Note: the PDK is modified. The flow below ran on IHP SG13G2 with a modified .lib file, in which the cells' delays, pin capacitances and power were randomly rescaled. The results are therefore not those of the original IHP SG13G2. The other PDK files (.lef, .gds, wire RC) are unchanged.

File: src/rtl/multi_debouncer.sv
// multi_debouncer: N-channel push-button conditioner.
// Each raw button level goes through a flip-flop synchroniser. The press and
// the release are then both debounced with a per-channel stability counter.
// The block drives a registered level, one-cycle press and release pulses,
// and a toggle level that flips on every accepted press. Every output is
// registered in the clk domain.
module multi_debouncer #(
  parameter int N_CH        = 5,
  parameter int CNT_W       = 16,
  parameter int STABLE_CNT  = 65535,  // 1 .. 2**CNT_W-1
  parameter int SYNC_STAGES = 2       // >= 2
) (
  input  logic              clk,
  input  logic              rst,
  input  logic [N_CH-1:0]   btn_in,
  input  logic [N_CH-1:0]   toggle_clr,
  output logic [N_CH-1:0]   btn_state,
  output logic [N_CH-1:0]   btn_press,
  output logic [N_CH-1:0]   btn_release,
  output logic [N_CH-1:0]   btn_toggle
);

  // Terminal count: a mismatch seen with the counter at this value is the
  // STABLE_CNT-th consecutive one, so the change is accepted.
  localparam logic [CNT_W-1:0] CNT_LAST = CNT_W'(STABLE_CNT - 1);

  logic [N_CH-1:0]  sync_q [SYNC_STAGES];
  logic [N_CH-1:0]  sync;
  logic [CNT_W-1:0] cnt_q  [N_CH];
  logic [N_CH-1:0]  differ;
  logic [N_CH-1:0]  at_last;
  logic [N_CH-1:0]  accept;
  logic [N_CH-1:0]  press_now;

  assign sync = sync_q[SYNC_STAGES-1];

  // Per-channel decode of the counter: mismatch, terminal count, acceptance.
  always_comb begin
    for (int i = 0; i < N_CH; i++) begin
      differ[i]  = sync[i] ^ btn_state[i];
      at_last[i] = (cnt_q[i] == CNT_LAST);
    end
  end

  assign accept    = differ & at_last;
  assign press_now = accept & sync;

  // Synchroniser chain for the asynchronous raw button levels.
  always_ff @(posedge clk) begin
    if (rst) begin
      for (int s = 0; s < SYNC_STAGES; s++) sync_q[s] <= '0;
    end else begin
      sync_q[0] <= btn_in;
      for (int s = 1; s < SYNC_STAGES; s++) sync_q[s] <= sync_q[s-1];
    end
  end

  // Stability counters. A single matching sample restarts the count, and
  // the count is cleared again on acceptance, so it never passes CNT_LAST.
  always_ff @(posedge clk) begin
    if (rst) begin
      for (int i = 0; i < N_CH; i++) cnt_q[i] <= '0;
    end else begin
      for (int i = 0; i < N_CH; i++) begin
        if (!differ[i] || at_last[i]) cnt_q[i] <= '0;
        else                          cnt_q[i] <= cnt_q[i] + CNT_W'(1);
      end
    end
  end

  // Debounced level and the one-cycle pulses. Both are registered on the
  // acceptance edge, so the pulses line up with the level change.
  always_ff @(posedge clk) begin
    if (rst) begin
      btn_state   <= '0;
      btn_press   <= '0;
      btn_release <= '0;
    end else begin
      btn_state   <= btn_state ^ accept;
      btn_press   <= press_now;
      btn_release <= accept & ~sync;
    end
  end

  // Toggle level. It flips on the same edge that raises btn_press. A clear
  // on that edge takes priority over the flip.
  always_ff @(posedge clk) begin
    if (rst) begin
      btn_toggle <= '0;
    end else begin
      btn_toggle <= (btn_toggle ^ press_now) & ~toggle_clr;
    end
  end

endmodule

File: config.mk
export PLATFORM = ihp-sg13g2
export DESIGN_NAME = multi_debouncer
export DESIGN_NICKNAME = d
export VERILOG_FILES = /design/src/rtl/multi_debouncer.sv
export SDC_FILE = /design/constraint.sdc
export NUM_CORES = 1
export LEC_CHECK = 0
export ABC_AREA = 1
export BUFFER_PORTS_ARGS = -buffer_cell sg13g2_buf_2
export CELL_PAD_IN_SITES_DETAIL_PLACEMENT = 1
export CELL_PAD_IN_SITES_GLOBAL_PLACEMENT = 1
export CORE_MARGIN = 25
export CORE_UTILIZATION = 51
export DETAILED_ROUTE_END_ITERATION = 16
export LIB_FILES = /design/modified/sg13g2_stdcell_typ_1p20V_25C.lib
export PLACE_DENSITY_LB_ADDON = 0.15
export SETUP_SLACK_MARGIN = 0.3
export SLEW_MARGIN = 20
export SYNTH_ARGS = -nofsm -noshare
export SYNTH_HDL_FRONTEND = slang
export SYNTH_SLANG_ARGS = --single-unit
File: constraint.sdc
create_clock -name clk -period 1.67 [get_ports clk]
set_input_delay 0 -clock clk [delete_from_list [all_inputs] [get_ports clk]]
set_output_delay 0 -clock clk [all_outputs]
set_load 0.005 [all_outputs]
File: ihp-sg13g2_excerpts/config.mk
# Some lines of ihp-sg13g2/config.mk
# A value set with ?= is a default, which the design's own settings replace.
export DONT_USE_CELLS += \
sg13g2_lgcp_1 \
sg13g2_sighold \
sg13g2_slgcp_1 \
sg13g2_dfrbp_2
export CORE_MARGIN ?= 17.5
export PLACE_DENSITY ?= 0.65
export MIN_ROUTING_LAYER    ?= Metal2
export MAX_ROUTING_LAYER    ?= Metal5
File: ihp-sg13g2_excerpts/tech.lef
# Some lines of ihp-sg13g2/lef/sg13g2_tech.lef
LAYER Metal2
  TYPE ROUTING ;
  DIRECTION VERTICAL ;
  PITCH 0.48 ;
  WIDTH 0.20 ;
END Metal2
LAYER Metal3
  TYPE ROUTING ;
  DIRECTION HORIZONTAL ;
  PITCH 0.42 ;
  WIDTH 0.20 ;
END Metal3
LAYER Metal4
  TYPE ROUTING ;
  DIRECTION VERTICAL ;
  PITCH 0.48 ;
  WIDTH 0.20 ;
END Metal4
LAYER Metal5
  TYPE ROUTING ;
  DIRECTION HORIZONTAL ;
  PITCH 0.42 ;
  WIDTH 0.20 ;
END Metal5
# Some lines of ihp-sg13g2/lef/sg13g2_stdcell.lef
SITE CoreSite
  CLASS CORE ;
  SIZE 0.48 BY 3.78 ;
END CoreSite
File: ihp-sg13g2_excerpts/setRC.tcl
# Some lines of ihp-sg13g2/setRC.tcl
# kohm/um and pF/um, for estimates until the routed wires are extracted.
set_layer_rc -layer Metal2 -resistance 2.53519E-03 -capacitance 1.69121E-04
set_layer_rc -layer Metal3 -resistance 1.54329E-03 -capacitance 1.82832E-04
set_layer_rc -layer Metal4 -resistance 6.31424E-04 -capacitance 1.66454E-04
set_layer_rc -layer Metal5 -resistance 6.84051E-04 -capacitance 8.57431E-05
set_wire_rc -signal -resistance 2.07259E-03 -capacitance 1.73072E-04
set_wire_rc -clock -resistance 2.48603E-03 -capacitance 1.44812E-04
File: ihp-sg13g2_excerpts/modified/cells.lib
/* modified .lib (not the original values) */
/* An excerpt, not the whole library; the values are the modified ones that the flow read. It holds,
   for a selection of cell families, the type with the most total area after synthesis (run 1). It
   also covers part of the worst setup path after layout (run 1). Some of that path's arcs have
   their delay table, with only the index points near the path's slews and loads. The other tables
   are samples, cut to their first index points. Other cells, attributes and tables are omitted. */
/* /design/modified/sg13g2_stdcell_typ_1p20V_25C.lib (modified) */
library (sg13g2_stdcell_typ_1p20V_25C) {
  delay_model : table_lookup;
  capacitive_load_unit (1,pf);
  leakage_power_unit : "1pW";
  time_unit : "1ns";
  voltage_unit : "1V";
  input_threshold_pct_fall : 50;
  input_threshold_pct_rise : 50;
  nom_voltage : 1.2;
  output_threshold_pct_fall : 50;
  output_threshold_pct_rise : 50;
  slew_lower_threshold_pct_fall : 20;
  slew_lower_threshold_pct_rise : 20;
  slew_upper_threshold_pct_fall : 80;
  slew_upper_threshold_pct_rise : 80;
  power_lut_template (POWER_7x7ds1) {
    variable_1 : input_transition_time;
    variable_2 : total_output_net_capacitance;
  }
  lu_table_template (TIMING_DELAY_7x7ds1) {
    variable_1 : input_net_transition;
    variable_2 : total_output_net_capacitance;
  }
  power_lut_template (passive_POWER_7x1ds1) {
    variable_1 : input_transition_time;
  }
  cell (sg13g2_a21oi_1) {
    area : 9.072;
    cell_leakage_power : 114.477;
    pin (Y) {
      direction : "output";
      function : "!((A1*A2)+B1)";
      timing () {
        related_pin : "A1";
        timing_sense : negative_unate;
        timing_type : combinational;
        cell_rise (TIMING_DELAY_7x7ds1) {
          index_1 ("0.0186, 0.0966");
          index_2 ("0.001, 0.0234, 0.039");
          values ( \
            "0.0342444, 0.130453, 0.196177", \
            "0.0530329, 0.154148, 0.220182" \
          );
        }
      }
    }
    pin (A1) {
      direction : "input";
      capacitance : 0.00241114;
      rise_capacitance : 0.00238874;
      fall_capacitance : 0.00243354;
    }
    pin (A2) {
      direction : "input";
      capacitance : 0.00243959;
      rise_capacitance : 0.00247666;
      fall_capacitance : 0.00240253;
    }
    pin (B1) {
      direction : "input";
      capacitance : 0.00230263;
      rise_capacitance : 0.00235904;
      fall_capacitance : 0.00224623;
    }
  }
  cell (sg13g2_buf_1) {
    area : 7.2576;
    pin (X) {
      direction : "output";
      function : "A";
      timing () {
        related_pin : "A";
        timing_sense : positive_unate;
        timing_type : combinational;
        cell_fall (TIMING_DELAY_7x7ds1) {
          index_1 ("0.0186, 0.0966");
          index_2 ("0.0234, 0.039, 0.0648");
          values ( \
            "0.0755237, 0.0999418, 0.140118", \
            "0.0994952, 0.123959, 0.164167" \
          );
        }
      }
    }
    pin (A) {
      direction : "input";
      capacitance : 0.00192388;
      rise_capacitance : 0.00194882;
      fall_capacitance : 0.00189894;
    }
  }
  cell (sg13g2_buf_2) {
    area : 9.072;
    cell_leakage_power : 248.717;
    pin (X) {
      direction : "output";
      function : "A";
    }
    pin (A) {
      direction : "input";
      capacitance : 0.00222637;
      rise_capacitance : 0.00226355;
      fall_capacitance : 0.00218919;
    }
  }
  cell (sg13g2_dfrbpq_1) {
    area : 48.9888;
    cell_leakage_power : 1046.56;
    pin (Q) {
      direction : "output";
      function : "IQ";
      timing () {
        related_pin : "CLK";
        timing_sense : non_unate;
        timing_type : rising_edge;
        cell_rise (TIMING_DELAY_7x7ds1) {
          index_1 ("0.0186, 0.0966");
          index_2 ("0.001, 0.0234");
          values ( \
            "0.135991, 0.192754", \
            "0.168678, 0.225941" \
          );
        }
      }
    }
    pin (CLK) {
      direction : "input";
      capacitance : 0.00235423;
      rise_capacitance : 0.00252395;
      fall_capacitance : 0.00215622;
      internal_power () {
        rise_power (passive_POWER_7x1ds1) {
          index_1 ("0.0186, 0.0966");
          values ( \
            "0.00773276, 0.00746235" \
          );
        }
      }
    }
    pin (D) {
      direction : "input";
      capacitance : 0.00120668;
      rise_capacitance : 0.0011981;
      fall_capacitance : 0.00121526;
    }
    pin (RESET_B) {
      direction : "input";
      capacitance : 0.00432366;
      rise_capacitance : 0.0043321;
      fall_capacitance : 0.00431662;
    }
    ff (IQ,IQN) {
      clear : "RESET_B'";
      clocked_on : "CLK";
      next_state : "D";
    }
  }
  cell (sg13g2_inv_1) {
    area : 5.4432;
    cell_leakage_power : 90.7246;
    pin (Y) {
      direction : "output";
      function : "!(A)";
      timing () {
        related_pin : "A";
        timing_sense : negative_unate;
        timing_type : combinational;
        cell_fall (TIMING_DELAY_7x7ds1) {
          index_1 ("0.0186, 0.0966");
          index_2 ("0.001, 0.0234");
          values ( \
            "0.0182931, 0.0663763", \
            "0.0365095, 0.108422" \
          );
        }
      }
      internal_power () {
        related_pin : "A";
        rise_power (POWER_7x7ds1) {
          index_1 ("0.0186, 0.0966");
          index_2 ("0.001, 0.0234");
          values ( \
            "0.00109323, 0.00140582", \
            "0.0010929, 0.00123181" \
          );
        }
      }
    }
    pin (A) {
      direction : "input";
      capacitance : 0.00235131;
      rise_capacitance : 0.00239374;
      fall_capacitance : 0.00230888;
    }
  }
  cell (sg13g2_nand2_1) {
    area : 7.2576;
    cell_leakage_power : 140.555;
    pin (Y) {
      direction : "output";
      function : "!(A*B)";
      timing () {
        related_pin : "A";
        timing_sense : negative_unate;
        timing_type : combinational;
        cell_fall (TIMING_DELAY_7x7ds1) {
          index_1 ("0.0186, 0.0966");
          index_2 ("0.001, 0.0234");
          values ( \
            "0.0217075, 0.0893822", \
            "0.0381105, 0.119231" \
          );
        }
      }
      timing () {
        related_pin : "B";
        timing_sense : negative_unate;
        timing_type : combinational;
        cell_fall (TIMING_DELAY_7x7ds1) {
          index_1 ("0.0186, 0.0966");
          index_2 ("0.001, 0.0234, 0.039");
          values ( \
            "0.0252438, 0.092286, 0.138138", \
            "0.04298, 0.118843, 0.16526" \
          );
        }
      }
      internal_power () {
        related_pin : "B";
        rise_power (POWER_7x7ds1) {
          index_1 ("0.0186, 0.0966, 0.174");
          index_2 ("0.001, 0.0234, 0.039");
          values ( \
            "0.00115089, 0.00123794, 0.00122338", \
            "0.00106088, 0.00115762, 0.00116069", \
            "0.00112952, 0.00112124, 0.00114313" \
          );
        }
      }
    }
    pin (A) {
      direction : "input";
      capacitance : 0.00202015;
      rise_capacitance : 0.00204935;
      fall_capacitance : 0.00199095;
    }
    pin (B) {
      direction : "input";
      capacitance : 0.00208468;
      rise_capacitance : 0.00216722;
      fall_capacitance : 0.00200214;
    }
  }
  cell (sg13g2_nand3_1) {
    area : 9.072;
    pin (Y) {
      direction : "output";
      function : "!(A*B*C)";
      timing () {
        related_pin : "C";
        timing_sense : negative_unate;
        timing_type : combinational;
        cell_rise (TIMING_DELAY_7x7ds1) {
          index_1 ("0.0186, 0.0966, 0.174");
          index_2 ("0.001, 0.0234");
          values ( \
            "0.0225984, 0.0690438", \
            "0.0444626, 0.100506", \
            "0.0570814, 0.126143" \
          );
        }
      }
    }
    pin (A) {
      direction : "input";
      capacitance : 0.00201584;
      rise_capacitance : 0.00204102;
      fall_capacitance : 0.00199066;
    }
    pin (B) {
      direction : "input";
      capacitance : 0.00210664;
      rise_capacitance : 0.00218044;
      fall_capacitance : 0.00203285;
    }
    pin (C) {
      direction : "input";
      capacitance : 0.00208542;
      rise_capacitance : 0.00217017;
      fall_capacitance : 0.00200066;
    }
  }
  cell (sg13g2_nor2_1) {
    area : 7.2576;
    cell_leakage_power : 79.6066;
    pin (Y) {
      direction : "output";
      function : "!(A+B)";
    }
    pin (A) {
      direction : "input";
      capacitance : 0.00228051;
      rise_capacitance : 0.00225914;
      fall_capacitance : 0.00230189;
    }
    pin (B) {
      direction : "input";
      capacitance : 0.00218929;
      rise_capacitance : 0.00224458;
      fall_capacitance : 0.00213401;
    }
  }
  cell (sg13g2_nor3_1) {
    area : 9.072;
    pin (Y) {
      direction : "output";
      function : "!(A+B+C)";
      timing () {
        related_pin : "C";
        timing_sense : negative_unate;
        timing_type : combinational;
        cell_rise (TIMING_DELAY_7x7ds1) {
          index_1 ("0.0186, 0.0966, 0.174");
          index_2 ("0.001, 0.0234");
          values ( \
            "0.0582682, 0.271257", \
            "0.0847237, 0.302439", \
            "0.102182, 0.334586" \
          );
        }
      }
    }
    pin (A) {
      direction : "input";
      capacitance : 0.00225823;
      rise_capacitance : 0.0022276;
      fall_capacitance : 0.00228886;
    }
    pin (B) {
      direction : "input";
      capacitance : 0.00226669;
      rise_capacitance : 0.00225949;
      fall_capacitance : 0.00227391;
    }
    pin (C) {
      direction : "input";
      capacitance : 0.00217407;
      rise_capacitance : 0.00223214;
      fall_capacitance : 0.002116;
    }
  }
  cell (sg13g2_o21ai_1) {
    area : 9.072;
    cell_leakage_power : 260.878;
    pin (Y) {
      direction : "output";
      function : "!((A1+A2)*B1)";
      timing () {
        related_pin : "A1";
        timing_sense : negative_unate;
        timing_type : combinational;
        cell_rise (TIMING_DELAY_7x7ds1) {
          index_1 ("0.0186, 0.0966, 0.174");
          index_2 ("0.001, 0.0234");
          values ( \
            "0.0481259, 0.161011", \
            "0.0686508, 0.184343", \
            "0.0819965, 0.204311" \
          );
        }
      }
    }
    pin (A1) {
      direction : "input";
      capacitance : 0.00313554;
      rise_capacitance : 0.00322169;
      fall_capacitance : 0.0030494;
    }
    pin (A2) {
      direction : "input";
      capacitance : 0.00310676;
      rise_capacitance : 0.00328061;
      fall_capacitance : 0.0029329;
    }
    pin (B1) {
      direction : "input";
      capacitance : 0.00298496;
      rise_capacitance : 0.00306865;
      fall_capacitance : 0.00290127;
    }
  }
  cell (sg13g2_or2_1) {
    area : 9.072;
    cell_leakage_power : 164.3;
    pin (X) {
      direction : "output";
      function : "(A+B)";
      timing () {
        related_pin : "A";
        timing_sense : positive_unate;
        timing_type : combinational;
        cell_rise (TIMING_DELAY_7x7ds1) {
          index_1 ("0.0186, 0.0966, 0.174");
          index_2 ("0.001, 0.0234");
          values ( \
            "0.0484754, 0.105213", \
            "0.0804361, 0.137624", \
            "0.101047, 0.158983" \
          );
        }
      }
    }
    pin (A) {
      direction : "input";
      capacitance : 0.00199969;
      rise_capacitance : 0.00199203;
      fall_capacitance : 0.00200733;
    }
    pin (B) {
      direction : "input";
      capacitance : 0.00186067;
      rise_capacitance : 0.00190266;
      fall_capacitance : 0.00181867;
    }
  }
  cell (sg13g2_tiehi) {
    area : 7.2576;
    cell_leakage_power : 101.616;
    pin (L_HI) {
      direction : "output";
      function : "1";
    }
  }
  cell (sg13g2_xnor2_1) {
    area : 14.5152;
    cell_leakage_power : 274.621;
    pin (Y) {
      direction : "output";
      function : "!(A^B)";
      timing () {
        related_pin : "A";
        timing_sense : non_unate;
        timing_type : combinational;
        cell_rise (TIMING_DELAY_7x7ds1) {
          index_1 ("0.0186, 0.0966, 0.174");
          index_2 ("0.001, 0.0234, 0.039");
          values ( \
            "0.0467806, 0.160317, 0.237658", \
            "0.0704665, 0.187981, 0.265636", \
            "0.0851806, 0.211876, 0.290201" \
          );
        }
      }
    }
    pin (A) {
      direction : "input";
      capacitance : 0.00393525;
      rise_capacitance : 0.00395849;
      fall_capacitance : 0.00391202;
    }
    pin (B) {
      direction : "input";
      capacitance : 0.00356182;
      rise_capacitance : 0.00357673;
      fall_capacitance : 0.00354691;
    }
  }
}
# results with the modified .lib
## Yosys cells after proc, flatten, opt, wreduce, memory -nomap -nowiden

Memory sizes are Yosys's and may differ from the RTL's.
Cells that the tools add are included.

- Eq/ne operators: 5
- Bitwise operators: 25
- Add/sub/neg operators: 5
- Multiplexer cells: 45
- Reduce and logical (&&, ||, !) cells: 10

Operator list:

| operator | count |
|---|---|
| $mux W16 | 10 |
| $add A16 B1 Y16 const B | 5 |
| $eq A16 B16 Y1 const B | 5 |
| $mux W1 | 33 |
| $and A5 B5 Y5 | 4 |
| $or A1 B1 Y1 | 12 |
| $mux W5 | 2 |
| $not A5 Y5 | 2 |
| $xor A5 B5 Y5 | 2 |
| $logic_not A1 Y1 | 5 |
| $logic_or A1 B1 Y1 | 5 |
| $xor A1 B1 Y1 | 5 |

- Bits in registers: 20
- Output and inout bits: 20
- Memories: 2
- RAM bits: 90

Memories:

| memory | depth | width | read ports | clocked after Yosys merged registers in | write ports | RTL line | source |
|---|---|---|---|---|---|---|---|
| cnt_q | 5 | 16 | 5 | 0 | 5 | 29 | `logic [CNT_W-1:0] cnt_q [N_CH];` |
| sync_q | 2 | 5 | 2 | 0 | 2 | 27 | `logic [N_CH-1:0] sync_q [SYNC_STAGES];` |

## Longest topological paths before layout

Gate-level depths: netlist (run 1).

- Depth after elaboration: 8
- Mapped depth: 12
- Depth with buffers taken out: 11

## Least setup slack after synthesis (run 1)

No wires, ideal clock.

- Kind: reg2reg
- Start point: memory cnt_q[0][1]
- End point: memory cnt_q[0][11]
- Cell stages (with the launch flop): 9
- Setup slack: 958 ps
- Library setup time: 103 ps
- Path buffers: 0
- Arrival time: 609 ps
- Data required time: 1,567 ps
- Cells stage by stage: dfrbpq_1 -> nand3_1 -> inv_2 -> nand4_1 -> inv_2 -> nand2_2 -> nor2_2 -> nor2_1 -> nor2_2

RTL lines:

| item | RTL line |
|---|---|
| from (decl) | 29 |

## The excerpt's cells in the synthesized netlist (run 1)

Instances and area:

| cell | count | area of all instances (um^2) |
|---|---|---|
| dfrbpq_1 | 110 | 5,388.8 |
| inv_1 | 171 | 930.8 |
| nand2_1 | 121 | 878.2 |
| nand3_1 | 76 | 689.5 |
| a21oi_1 | 29 | 263.1 |
| nor2_1 | 30 | 217.7 |
| nor3_1 | 14 | 127.0 |
| o21ai_1 | 9 | 81.6 |
| buf_2 | 5 | 45.4 |
| buf_1 | 4 | 29.0 |
| xnor2_1 | 2 | 29.0 |
| or2_1 | 2 | 18.1 |
| tiehi | 1 | 7.3 |
| types not in the excerpt (14) | 113 | 1,152.1 |
| total | 687 | 9,857.6 |

## Cell delays on the worst setup path of the routed design (run 1)

Extracted parasitics: loads include the wires, and delays are computed at the effective capacitance, not at the whole load.

- Kind: reg2reg
- Clock arrival at the launching flip-flop: 0.2131 ns

Arc by arc:

| cell | timing arc | edge in and out | wire delay to the input (ns) | input slew (ns) | fanout | load (pF) | cell delay (ns) |
|---|---|---|---|---|---|---|---|
| dfrbpq_1 | CLK->Q | rise->rise | 0.0000 | 0.0225 | 3 | 0.0166 | 0.1770 |
| nand2_1 | B->Y | rise->fall | 0.0002 | 0.0656 | 2 | 0.0122 | 0.0720 |
| inv_1 | A->Y | fall->rise | 0.0002 | 0.0592 | 3 | 0.0117 | 0.0616 |
| nand2_1 | A->Y | rise->fall | 0.0001 | 0.0557 | 1 | 0.0027 | 0.0351 |
| nor3_1 | C->Y | fall->rise | 0.0000 | 0.0248 | 1 | 0.0026 | 0.0759 |
| nand2_1 | A->Y | rise->fall | 0.0000 | 0.0810 | 5 | 0.0176 | 0.0930 |
| nand3_1 | A->Y | fall->rise | 0.0001 | 0.0844 | 1 | 0.0054 | 0.0442 |
| inv_2 | A->Y | rise->fall | 0.0000 | 0.0354 | 4 | 0.0106 | 0.0309 |
| buf_1 | A->X | fall->fall | 0.0001 | 0.0223 | 7 | 0.0282 | 0.0838 |
| buf_1 | A->X | fall->fall | 0.0007 | 0.0653 | 7 | 0.0245 | 0.0913 |
| nand3_1 | C->Y | fall->rise | 0.0003 | 0.0576 | 1 | 0.0029 | 0.0380 |
| inv_1 | A->Y | rise->fall | 0.0000 | 0.0282 | 1 | 0.0063 | 0.0327 |

- Arrival time: 1.0504 ns
- Data required time: 1.7854 ns
- Setup slack: 0.7350 ns

# results with the modified .lib
==> results of run 1 <==
## sequential cells by signal, summed over array words and instances (netlist names)
name,flops
btn_press,5
btn_state,5
sync_q,10
btn_toggle,5
btn_release,5
cnt_q,80
## placed cells by master (no fill, tap or decap), types with 2 or more instances in the layout
| cell | instances |
|---|---|
| nor2_1 | 30 |
| nand2_1 | 121 |
| nand2b_1 | 47 |
| inv_1 | 173 |
| a21o_1 | 2 |
| or2_1 | 2 |
| dfrbpq_1 | 110 |
| nor2_2 | 14 |
| buf_1 | 10 |
| nor3_1 | 14 |
| nand2_2 | 8 |
| buf_2 | 31 |
| xnor2_1 | 2 |
| buf_8 | 16 |
| inv_2 | 5 |
| xor2_1 | 2 |
| tiehi | 110 |
| dlygate4sd3_1 | 11 |
| nand4_1 | 28 |
| o21ai_1 | 9 |
| nand3_1 | 76 |
| a21oi_1 | 29 |
## final cells by class
cell class / instances / share of cell area
inverters: 176 / 0.08412
tie cells: 110 / 0.06944
clock buffers: 17 / 0.03409
flip-flops and latches: 110 / 0.4688
clock inverters: 2 / 0.0009470
multi-input cells: 390 / 0.2962
repair buffers: 52 / 0.04640
## kinds of logic (layout without fill, tap and decap cells)
family / after synthesis / after routing / share of synthesized area
simple gates: 345 / 345 / 0.3006
buf+inv: 186 / 247 / 0.1071
flops: 110 / 110 / 0.5467
compound gates: 41 / 41 / 0.03902
xor+xnor: 4 / 4 / 0.005890
other cells: 1 / 110 / 0.0007362
## power by group through the flow
stage | Sequential (mW) | Clock, mW | Combinational (mW)
3_3_place_gp | 2.53 | 0 | 0.0626
5_1_grt | 2.52 | 1.35 | 0.103
4_1_cts | 2.52 | 1.27 | 0.0809
2_1_floorplan | 2.53 | 0 | 0.0440
6_report | 2.52 | 1.23 | 0.0860
3_5_place_dp | 2.53 | 0 | 0.0657
## worst min path at each step
stage                     slack (ns)  cells after the start            to      start
after floorplan                 0.07                      2  sync_q[0][0]  btn_in[0]
after global placement          0.11                      3  sync_q[0][2]  btn_in[2]
after detailed placement        0.11                      3  sync_q[0][0]  btn_in[0]
after CTS                       0.14                      4  sync_q[0][0]  btn_in[0]
after global routing            0.14                      4  sync_q[0][0]  btn_in[0]
final                           0.16                      3  btn_state[1]        rst
## critical path: cells and delay by family, from the launching register on
family                 cells  cell delay [ns]
and+or+nand+nor            6             0.36
buffers and inverters      5             0.29
DFF                        1             0.18
## synthesized netlist by cell type, drive strengths merged
cell type  number  area share
a21o            2      0.0026
a221oi          1      0.0015
buf            10      0.0090
or3             1      0.0013
nor2           44       0.038
nor2b           1     0.00092
nor3           15       0.015
xnor2           2      0.0029
inv           176       0.098
nand3          76       0.070
o21ai           9      0.0083
or2             2      0.0018
nand3b          1      0.0013
nand2         129       0.098
xor2            2      0.0029
tiehi           1     0.00074
a21oi          29       0.027
nor4            1      0.0011
nand4          28       0.031
nand2b         47       0.043
dfrbpq        110        0.55
## routing by layer
layer,up-vias,wire length (um),track usage
Metal1,2432,-,-
Metal2,1877,10180,0.1826
Metal3,41,6480,0.09415
Metal4,0,184,0.0004949
Metal5,-,0,0
## per-stage QoR
step | setup slack, ns | cell area, um^2
floorplan | 0.9582 | 10650
global placement | 0.7823 | 10910
detailed placement | 0.7244 | 10910
CTS | 0.7148 | 11500
global route | 0.5819 | 11500
finish | 0.7350 | 11500
## what timing repair did
item	in CTS	in global routing
endpoints found under the setup margin	0	0
hold endpoints to repair	15	0
hold buffers	11	0
==> summary.txt, run 1 <==
Outcome
  • Status: complete, but fails checks
  • Failing checks: max-fanout violations

Power and ir drop
  • Leakage: roughly 700 nW
  • Combinational power share: 0.022
  • VDD IR max: 8.220 mV
  • Cell Int Power: about 3.2 mW
  • Switching share of power: 0.1578
  • NetSw: just over 600 uW
  • Power Total: 3.827 mW
  • Pwr dens: approximately 330 nW/um^2
  • Clock network power share: 0.320
  • Part of the power in registers: 0.657

Clocking
  • Clk Latency, worst-skew pair: around 0.21 ns
  • CTS tree: done
  • Post-CTS setup buffer count: 0
  • Post-cts gate resize count: 0
  • Reg clk slew, reported paths: approximately 0.02 ns
  • Number of H-tree levels: 4
  • Root Driver: buf_4
  • Clock buffer count from CTS: 17
  • Max clock buf depth: 2
  • TritonCTS sink count: 110

Worst setup path
  • Critical path capture point: cnt_q[2][15]
  • Worst setup EP type: flop
  • R2R depth: 11
  • Cell Chain, Critical Path: nand2_1 > inv_1 > nand2_1 > nor3_1 > nand2_1 > nand3_1 > inv_2 > buf_1 > buf_1 > nand3_1 > inv_1
  • Crit Reg-Reg Startpoint: cnt_q[2][4]
  • Worst setup path category: reg -> reg
  • CP dominant cell by count: nand2_1
  • Crit-path slowest cell: dfrbpq_1
  • Worst Setup SP: cnt_q[2][4]
  • Flop2flop setup slack: 0.73 ns
  • Worst-path maximum fanout: 7
  • Startpoint types: flop
  • WP data required: ~1.8 ns
  • FF-to-FF End: cnt_q[2][15]
  • Arr. time, crit path: around 1.1 ns
  • Slowest stage delay, CP: approximately 0.18 ns

Synth
  • Warnings from Yosys: 1
  • Syn_area_per_cell: about 14 um^2
  • Share of the yosys chip area belonging to registers: 0.5467
  • Synth cell types: 27
  • Post-Syn Instances: approximately 690
  • Syn Std Cell Area: between 9000 and 10,000 um^2
  • Synthesis-stage register bit count: 110

Layout
  • Fin cells: about 860
  • Register area: 5389 um^2
  • Layout Area Growth over Synthesis: 16.62%
  • Layout fillers: approximately 1,300
  • Ant. Diodes: 0
  • Multi-input logic area: approximately 3400 um^2
  • Core Util, Final: 0.6111
  • Share of post-route cells with drive strength above 1: 0.08868
  • Final net count: between 800 and 900

Placed design
  • Port bufs: 31
  • Inst Count DP: 827
  • HPWL after DPL: around 13 mm
  • GP Congestion: ~0.50

Timing
  • Max-fanout violation count: 1
  • Fin Hold WS: between 0.15 and 0.2 ns
  • Fin crit period: roughly 0.94 ns
  • Slew HR: 0.8943
  • Endpoints failing hold: 0
  • Slew Viols, Final: 0
  • Fin crit share: 0.5599
  • Endpoints failing setup: 0
  • Slew @ Worst Pin: between 0.2 and 0.3 ns
  • RSZ-0062 raised after global routing: false
  • TNS Setup: 0 ns
  • Fmax: between 1000 and 1500 MHz
  • Skew final: ~0.0026 ns

Floorplanning
  • Die Ht: 189.0 um
  • Die Span X: between 150 and 200 um
  • Tap cells: 0
  • Io pins: 32
  • Starting Density: 0.5240
  • Die ar.: 35,730 um^2
  • Cell Rows: 36
  • Core footprint: between 15,000 and 20,000 um^2

Drt
  • Drt pass-1 iters: 4
  • Vias per Instance: 5.076
  • Drc violations: 0
  • Routed WL per cell: between 15 and 20 um
  • Vias: between 4,000 and 5,000
  • Initial DRC count: 216
  • Final ANT Viol Nets: 0
  • Post-Route WL: between 15 and 20 mm

Global route
  • Pin count of the biggest net entering global routing: 17
  • Vias in the first global route: between 4,000 and 5,000
  • First-pass GRT wire length: around 28 mm
  • Total GRT Usage: 0.06680
  • Initial antenna violation count: 0
  • GRT overflow: 0

Job
  • MaxCap Viol Count: 0

Worst hold path
  • Worst hold path type: in -> reg
Power figures use the tool's default switching activity.
==> inputs of run 2 (changes only) <==
--- a/config.mk
+++ b/config.mk
@@ -5,12 +5,12 @@
 export SDC_FILE = /design/constraint.sdc
 export NUM_CORES = 1
 export LEC_CHECK = 0
-export ABC_AREA = 1
+export ABC_AREA = 0
 export BUFFER_PORTS_ARGS = -buffer_cell sg13g2_buf_2
 export CELL_PAD_IN_SITES_DETAIL_PLACEMENT = 1
 export CELL_PAD_IN_SITES_GLOBAL_PLACEMENT = 1
 export CORE_MARGIN = 25
-export CORE_UTILIZATION = 51
+export CORE_UTILIZATION = 50
 export DETAILED_ROUTE_END_ITERATION = 16
 export LIB_FILES = /design/modified/sg13g2_stdcell_typ_1p20V_25C.lib
 export PLACE_DENSITY_LB_ADDON = 0.15
==> constraint.sdc (replaced) <==
create_clock -name clk -period 1 [get_ports clk]
set_input_delay 0 -clock clk [delete_from_list [all_inputs] [get_ports clk]]
set_output_delay 0 -clock clk [all_outputs]
set_load 0.005 [all_outputs]
# results with the modified .lib
==> run 2 against run 1 <==
Net effect:
- die area rose by 2.3%
- synthesized cell count fell by 20%
- wire length rose by 65%
- critical path depth fell by 4
- worst hold slack got worse by 0.12 ns
- largest cell class unchanged
- setup slack got worse by 0.69 ns
- the run still ends with max-fanout violations unresolved
- power rose by 110%
- flip-flop and latch count did not move
- register-to-register slack got worse by 0.69 ns
- final cell count rose by 1.2%
- sequential share of layout area fell by 7.1 points
==> summary.txt, run 2 <==
Power and ir drop
  • Switching share of power: 0.1752
  • VDD IR max: approximately 11 mV
  • Combinational power share: 0.025
  • Clock network power share: 0.451
  • Cell Int Power: around 6.6 mW
  • NetSw: 1.410 mW
  • Leakage: 516.0 nW
  • Power Total: roughly 8.0 mW
  • Part of the power in registers: 0.524
  • Pwr dens: between 500 and 600 nW/um^2

Floorplanning
  • Cell Rows: 36
  • Io pins: 32
  • Core footprint: roughly 19,000 um^2
  • Tap cells: 0
  • Die Ht: approximately 190 um
  • Die Span X: ~190 um
  • Starting Density: 0.5208
  • Die ar.: between 30,000 and 40,000 um^2

Worst hold path
  • Hold-critical path depth: 3
  • Worst hold path type: in -> reg

Placed design
  • Placement Setup Slack: 0.04737 ns
  • Port bufs: 31
  • GP Congestion: about 0.50
  • HPWL after DPL: roughly 12 mm
  • Area after DPL: 11,030 um^2

Worst setup path
  • Worst Setup SP: cnt_q[2][13]
  • WP data required: 1.08 ns
  • Critical path capture point: cnt_q[2][14]
  • Worst setup EP type: flop
  • R2R depth: 7
  • FF-to-FF End: cnt_q[2][14]
  • Crit Reg-Reg Startpoint: cnt_q[2][13]
  • Worst setup path category: reg -> reg
  • Arr. time, crit path: 1.04 ns
  • Startpoint types: flop
  • Worst-path maximum fanout: 3
  • Flop2flop setup slack: ~0.044 ns

Timing
  • Fin crit share: 0.9560
  • Fmax: 1046 MHz
  • Slew @ Worst Pin: 0.1961 ns
  • Skew final: a little over 0.005 ns
  • Max-fanout violation count: 1
  • Endpoints failing hold: 0
  • RSZ-0062 raised after global routing: true
  • TNS Setup: 0 ns
  • Slew HR: 0.9218
  • Worst setup margin: approximately 0.044 ns
  • Fin crit period: between 0.9 and 1 ns
  • Endpoints failing setup: 0
  • Slew Viols, Final: 0

Job
  • MaxCap Viol Count: 0

Layout
  • Final net count: between 800 and 900
  • Ant. Diodes: 0
  • Post-route design area: approximately 14,000 um^2
  • Layout Area Growth over Synthesis: 38.19%
  • Commonest cells after routing, fill and taps aside: buf_1, tiehi, nor2_2
  • Share of post-route cells with drive strength above 1: 0.3299
  • Commonest non-fill, non-tap cell in the layout: buf_1
  • Layout fillers: 1,180
  • Core Util, Final: 0.7197
  • Largest regs: cnt_q x80, sync_q x10
  • Max reg flops: 80
  • Biggest register: cnt_q

Synth
  • Syn Std Cell Area: 9966 um^2
  • Top-area cell type share of the netlist area: 0.5407
  • Share of the yosys chip area belonging to registers: 0.5407
  • Post-Syn Instances: 552
  • Synthesis-stage register bit count: 110
  • Top post-synthesis cells by area: dfrbpq_1, xnor2_1, nor2_1
  • Post-synth top flop: dfrbpq_1
  • Largest area contributor in the netlist: dfrbpq_1
  • Most frequent cell after synthesis: dfrbpq_1
  • Warnings from Yosys: 1
  • Syn_area_per_cell: about 18 um^2
  • Synth cell types: 33
  • Post-synth top cells: dfrbpq_1, nor2_1, xnor2_1

Drt
  • Final ANT Viol Nets: 0
  • Vias: roughly 5,300
  • Drt pass-1 iters: 4
  • Vias per Instance: just over 6
  • Post-Route WL: between 20 and 30 mm
  • Routed WL per cell: roughly 32 um
  • Initial DRC count: 411
  • Drc violations: 0

Global route
  • Vias in the first global route: about 4,900
  • Total GRT Usage: 0.07861
  • Pin count of the biggest net entering global routing: 17
  • First-pass GRT wire length: approximately 33 mm
  • Initial antenna violation count: 0
  • GRT overflow: 0

Clocking
  • Clock buffer count from CTS: 17
  • Reg clk slew, reported paths: 0.02 ns
  • Max clock buf depth: 2
  • Number of H-tree levels: 4
  • TritonCTS sink count: 110
  • CTS tree: done
  • Clk Latency, worst-skew pair: between 0.15 and 0.2 ns
  • Root Driver: buf_8

Outcome
  • Failing checks: max-fanout violations
  • Status: complete, but fails checks
## run 2: cell types whose count changed after synthesis, sizes merged, moves of 18 or more
cell / before / now
xnor2: 2 / 51
nand3: 76 / 24
nand2: 129 / 25
a21oi: 29 / 11
buf: 10 / 45
nor2: 44 / 93
nor3: 15 / 36
nor4: 1 / 23
inv: 176 / 20
nand2b: 47 / 11
xor2: 2 / 20
## run 2: logic make-up after synthesis
family | Yosys count | share of synthesized area
buffers and inverters | 65 | 0.06190
multiplexers | 8 | 0.01456
XOR/XNOR | 71 | 0.1034
AND/OR/NAND/NOR | 276 | 0.2592
AO/OA/AOI/OAI | 21 | 0.01948
other | 1 | 0.0007282
flip-flops | 110 | 0.5407
## run 2: critical path, cell delays in order, from the launching register on
cell,delay (ns)
dfrbpq_1,0.17
nand4_1,0.12
buf_2,0.08
or4_1,0.19
o21ai_1,0.08
buf_2,0.08
buf_1,0.08
nor2_2,0.05
## run 2: area by class of cell
type,instances,area [um^2],area share
Clock buffer,26,814.7,0.05915
Inverter,20,110.7,0.008036
Tie cell,110,798.3,0.05796
Multi-Input combinational cell,376,4521,0.3283
Sequential cell,110,5485,0.3982
Clock inverter,2,10.89,0.0007904
Timing Repair Buffer,223,2032,0.1475
## run 2: worst min path at each step
stage,endpoint,start
floorplan,sync_q[0][0],btn_in[0]
global placement,sync_q[0][0],btn_in[0]
detailed placement,sync_q[0][3],btn_in[3]
CTS,btn_release[0],rst
global route,btn_press[0],rst
finish,btn_press[0],rst
## run 2: metrics by stage
stage	hold WS [ns]	cells
6_report	0.04001	867
5_1_grt	0.03281	867
4_1_cts	0.009176	814
3_5_place_dp	0.1334	692
3_3_place_gp	0.1321	692
2_1_floorplan	0.08787	661
## run 2: repair_timing
action / CTS / global route
gates resized for setup: 119 / 56
gates cloned: 0 / 0
pin swaps: 88 / 59
hold buffers: 9 / 0
setup endpoints to repair: 100 / 100
hold endpoints to repair: 11 / 0
setup buffers: 85 / 53
## run 2: power by group through the flow
stage	Sequential, mW	Combinational (mW)	Clock [mW]
floorplan	4.23	0.103	0
global placement	4.23	0.117	0
detailed placement	4.23	0.120	0
CTS	4.21	0.153	3.56
global route	4.21	0.221	3.83
finish	4.22	0.200	3.63
## run 2: routing by layer
layer	up-vias	wire (um)	GRT usage
Metal1	2429	-	-
Metal2	2595	16350	0.2270
Metal3	237	9671	0.1010
Metal4	2	1806	0.0008536
Metal5	-	4	0
==> inputs of run 3 (changes only) <==
--- a/config.mk
+++ b/config.mk
@@ -7,10 +7,8 @@
 export LEC_CHECK = 0
 export ABC_AREA = 0
 export BUFFER_PORTS_ARGS = -buffer_cell sg13g2_buf_2
-export CELL_PAD_IN_SITES_DETAIL_PLACEMENT = 1
-export CELL_PAD_IN_SITES_GLOBAL_PLACEMENT = 1
 export CORE_MARGIN = 25
-export CORE_UTILIZATION = 50
+export CORE_UTILIZATION = 60
 export DETAILED_ROUTE_END_ITERATION = 16
 export LIB_FILES = /design/modified/sg13g2_stdcell_typ_1p20V_25C.lib
 export PLACE_DENSITY_LB_ADDON = 0.15
# results with the modified .lib
==> run 3 against run 2 <==
Net effect:
- the flow still finishes with violations (max-fanout violations)
- non-clock buffer count decreased by 25
- clock power decreased by 39%
- critical path depth decreased by 1
- count of clock-buffer cells in the layout increased by 4
- utilization increased by 10 points
- combinational power decreased by 17%
- design area decreased by 4.6%
- final cell count decreased by 2.4%
- setup slack improved by 0.073 ns
- critical path type unchanged
- highest routed layer unchanged
==> summary.txt, run 3 (same netlist as run 2, synthesis figures left out) <==
Worst hold path
  • Hold_sp: rst
  • Worst hold path type: in -> reg

Worst setup path
  • Worst-path maximum fanout: 8
  • Arr. time, crit path: about 1 ns
  • Worst setup EP type: flop
  • Crit Reg-Reg Startpoint: cnt_q[2][6]
  • Startpoint types: flop
  • Worst setup path category: reg -> reg
  • WP data required: between 1 and 1.5 ns
  • Worst Setup SP: cnt_q[2][6]

Clocking
  • Reg clk slew, reported paths: about 0.02 ns
  • TritonCTS sink count: 110
  • Clk Latency, worst-skew pair: 0.21 ns
  • Root Driver: buf_4
  • CTS tree: done
  • Number of H-tree levels: 4
  • Clock buffer count from CTS: 17
  • Max clock buf depth: 2

Drt
  • Final ANT Viol Nets: 0
  • Initial DRC count: approximately 230
  • Post-Route WL: between 15 and 20 mm
  • Drc violations: 0
  • Vias: between 4,000 and 5,000
  • Vias per Instance: between 5 and 6
  • Routed WL per cell: 21.49 um
  • Drt pass-1 iters: 4

Floorplanning
  • Die Span X: 178.9 um
  • Starting Density: 0.6234
  • Tap cells: 0
  • Io pins: 32
  • Die Ht: 178.9 um
  • Die ar.: about 32,000 um^2
  • Core footprint: around 16,000 um^2
  • Cell Rows: 33

Placed design
  • HPWL after DPL: about 11 mm
  • Port bufs: 31
  • Placement Setup Slack: about 0.033 ns
  • GP Congestion: 0.5359
  • Inst Count DP: 682

Job
  • MaxCap Viol Count: 0

Layout
  • Share of post-route cells with drive strength above 1: 0.3156
  • Fin cells: ~850
  • Layout fillers: approximately 550
  • Ant. Diodes: 0
  • Final net count: roughly 850
  • Biggest register: cnt_q
  • Layout Area Growth over Synthesis: 31.84%
  • Largest regs: cnt_q x80, sync_q x10
  • Commonest cells after routing, fill and taps aside: buf_1, tiehi, nor2_2
  • Commonest non-fill, non-tap cell in the layout: buf_1
  • Max reg flops: 80

Global route
  • Pin count of the biggest net entering global routing: 17
  • GR Util Metal4: 0.003431
  • GRT busiest layer: Metal2
  • Global Route Metal3 Usage: 0.1029
  • Total GRT Usage: 0.07560
  • GRT overflow: 0
  • Initial antenna violation count: 0
  • Metal2 GRT Util: 0.2087
  • First-pass GRT wire length: 28.34 mm
  • Vias in the first global route: about 4,600

Timing
  • Max-fanout violation count: 1
  • Fin Hold WS: approximately 0.014 ns
  • Slew Viols, Final: 0
  • Slew HR: 0.9342
  • RSZ-0062 raised after global routing: true
  • TNS Setup: 0 ns
  • Worst setup margin: 0.1167 ns
  • Fin crit period: 0.8833 ns
  • Fmax: between 1000 and 1500 MHz
  • Endpoints failing setup: 0
  • Skew final: 0.004522 ns
  • Fin crit share: 0.8833
  • Endpoints failing hold: 0
  • Slew @ Worst Pin: around 0.16 ns

Outcome
  • Status: complete, but fails checks
  • Failing checks: max-fanout violations

Power and ir drop
  • Switching share of power: 0.1601
  • VDD IR max: 8.651 mV
  • Leakage: approximately 440 nW
  • Cell Int Power: between 5 and 6 mW
  • Clock network power share: 0.337
  • Part of the power in registers: 0.638
  • NetSw: 1.057 mW
  • Combinational power share: 0.025
  • Pwr dens: between 500 and 600 nW/um^2
  • Power Total: roughly 6.6 mW
[run 3: final timing paths]
| check | endpoint | slack [ns] | cells past startpoint |
|---|---|---|---|
| hold reg to reg | sync_q[0][9] | 0.24 | 1 |
| hold / removal | btn_state[4] | 0.01 | 3 |
| setup reg to reg | cnt_q[2][7] | 0.12 | 6 |
| setup / recovery | cnt_q[2][7] | 0.12 | 6 |
[run 3: layout make-up]
cell class              count  area, um^2  share of cell area
flip-flops and latches    110        5476              0.4167
multi-input cells         376        4494              0.3420
repair buffers            198        1764              0.1342
tie cells                 110       798.3             0.06076
clock buffers              30       486.3             0.03701
inverters                  20       110.7            0.008423
clock inverters             2       10.89           0.0008285
[run 3: what timing repair did]
action                     4_1_cts  5_1_grt
pin swaps                       80       51
setup endpoints to repair       99      100
hold buffers                     8        0
resized for setup              117       28
hold endpoints to repair         8        0
setup buffers                   91       33
[run 3: power groups by stage]
stage / registers, mW / clock network [mW] / logic (mW)
after floorplan: 4.23 / 0 / 0.103
after global placement: 4.23 / 0 / 0.113
after detailed placement: 4.23 / 0 / 0.115
after CTS: 4.21 / 2.28 / 0.150
after global routing: 4.21 / 2.47 / 0.189
final: 4.21 / 2.23 / 0.166
[run 3: stage by stage]
| stage | area (um^2) | utilization |
|---|---|---|
| floorplan | 10940 | - |
| global placement | 10960 | 0.6856 |
| detailed placement | 10960 | 0.6856 |
| CTS | 12780 | 0.7995 |
| global route | 13140 | 0.8219 |
| finish | 13140 | 0.8219 |
[run 3: critical path: stages (launching register included)]
cell and delay, ns:
dfrbpq_2 0.16, nand4_1 0.08, buf_2 0.07, or4_1 0.18, o21ai_1 0.13, buf_4 0.11, nor2_1 0.05
[run 3: metal layers]
metal / wire (um) / part of all wire
Metal2: 10750 / 0.59
Metal3: 6380 / 0.35
Metal4: 990 / 0.054
Metal5: 54 / 0.0030
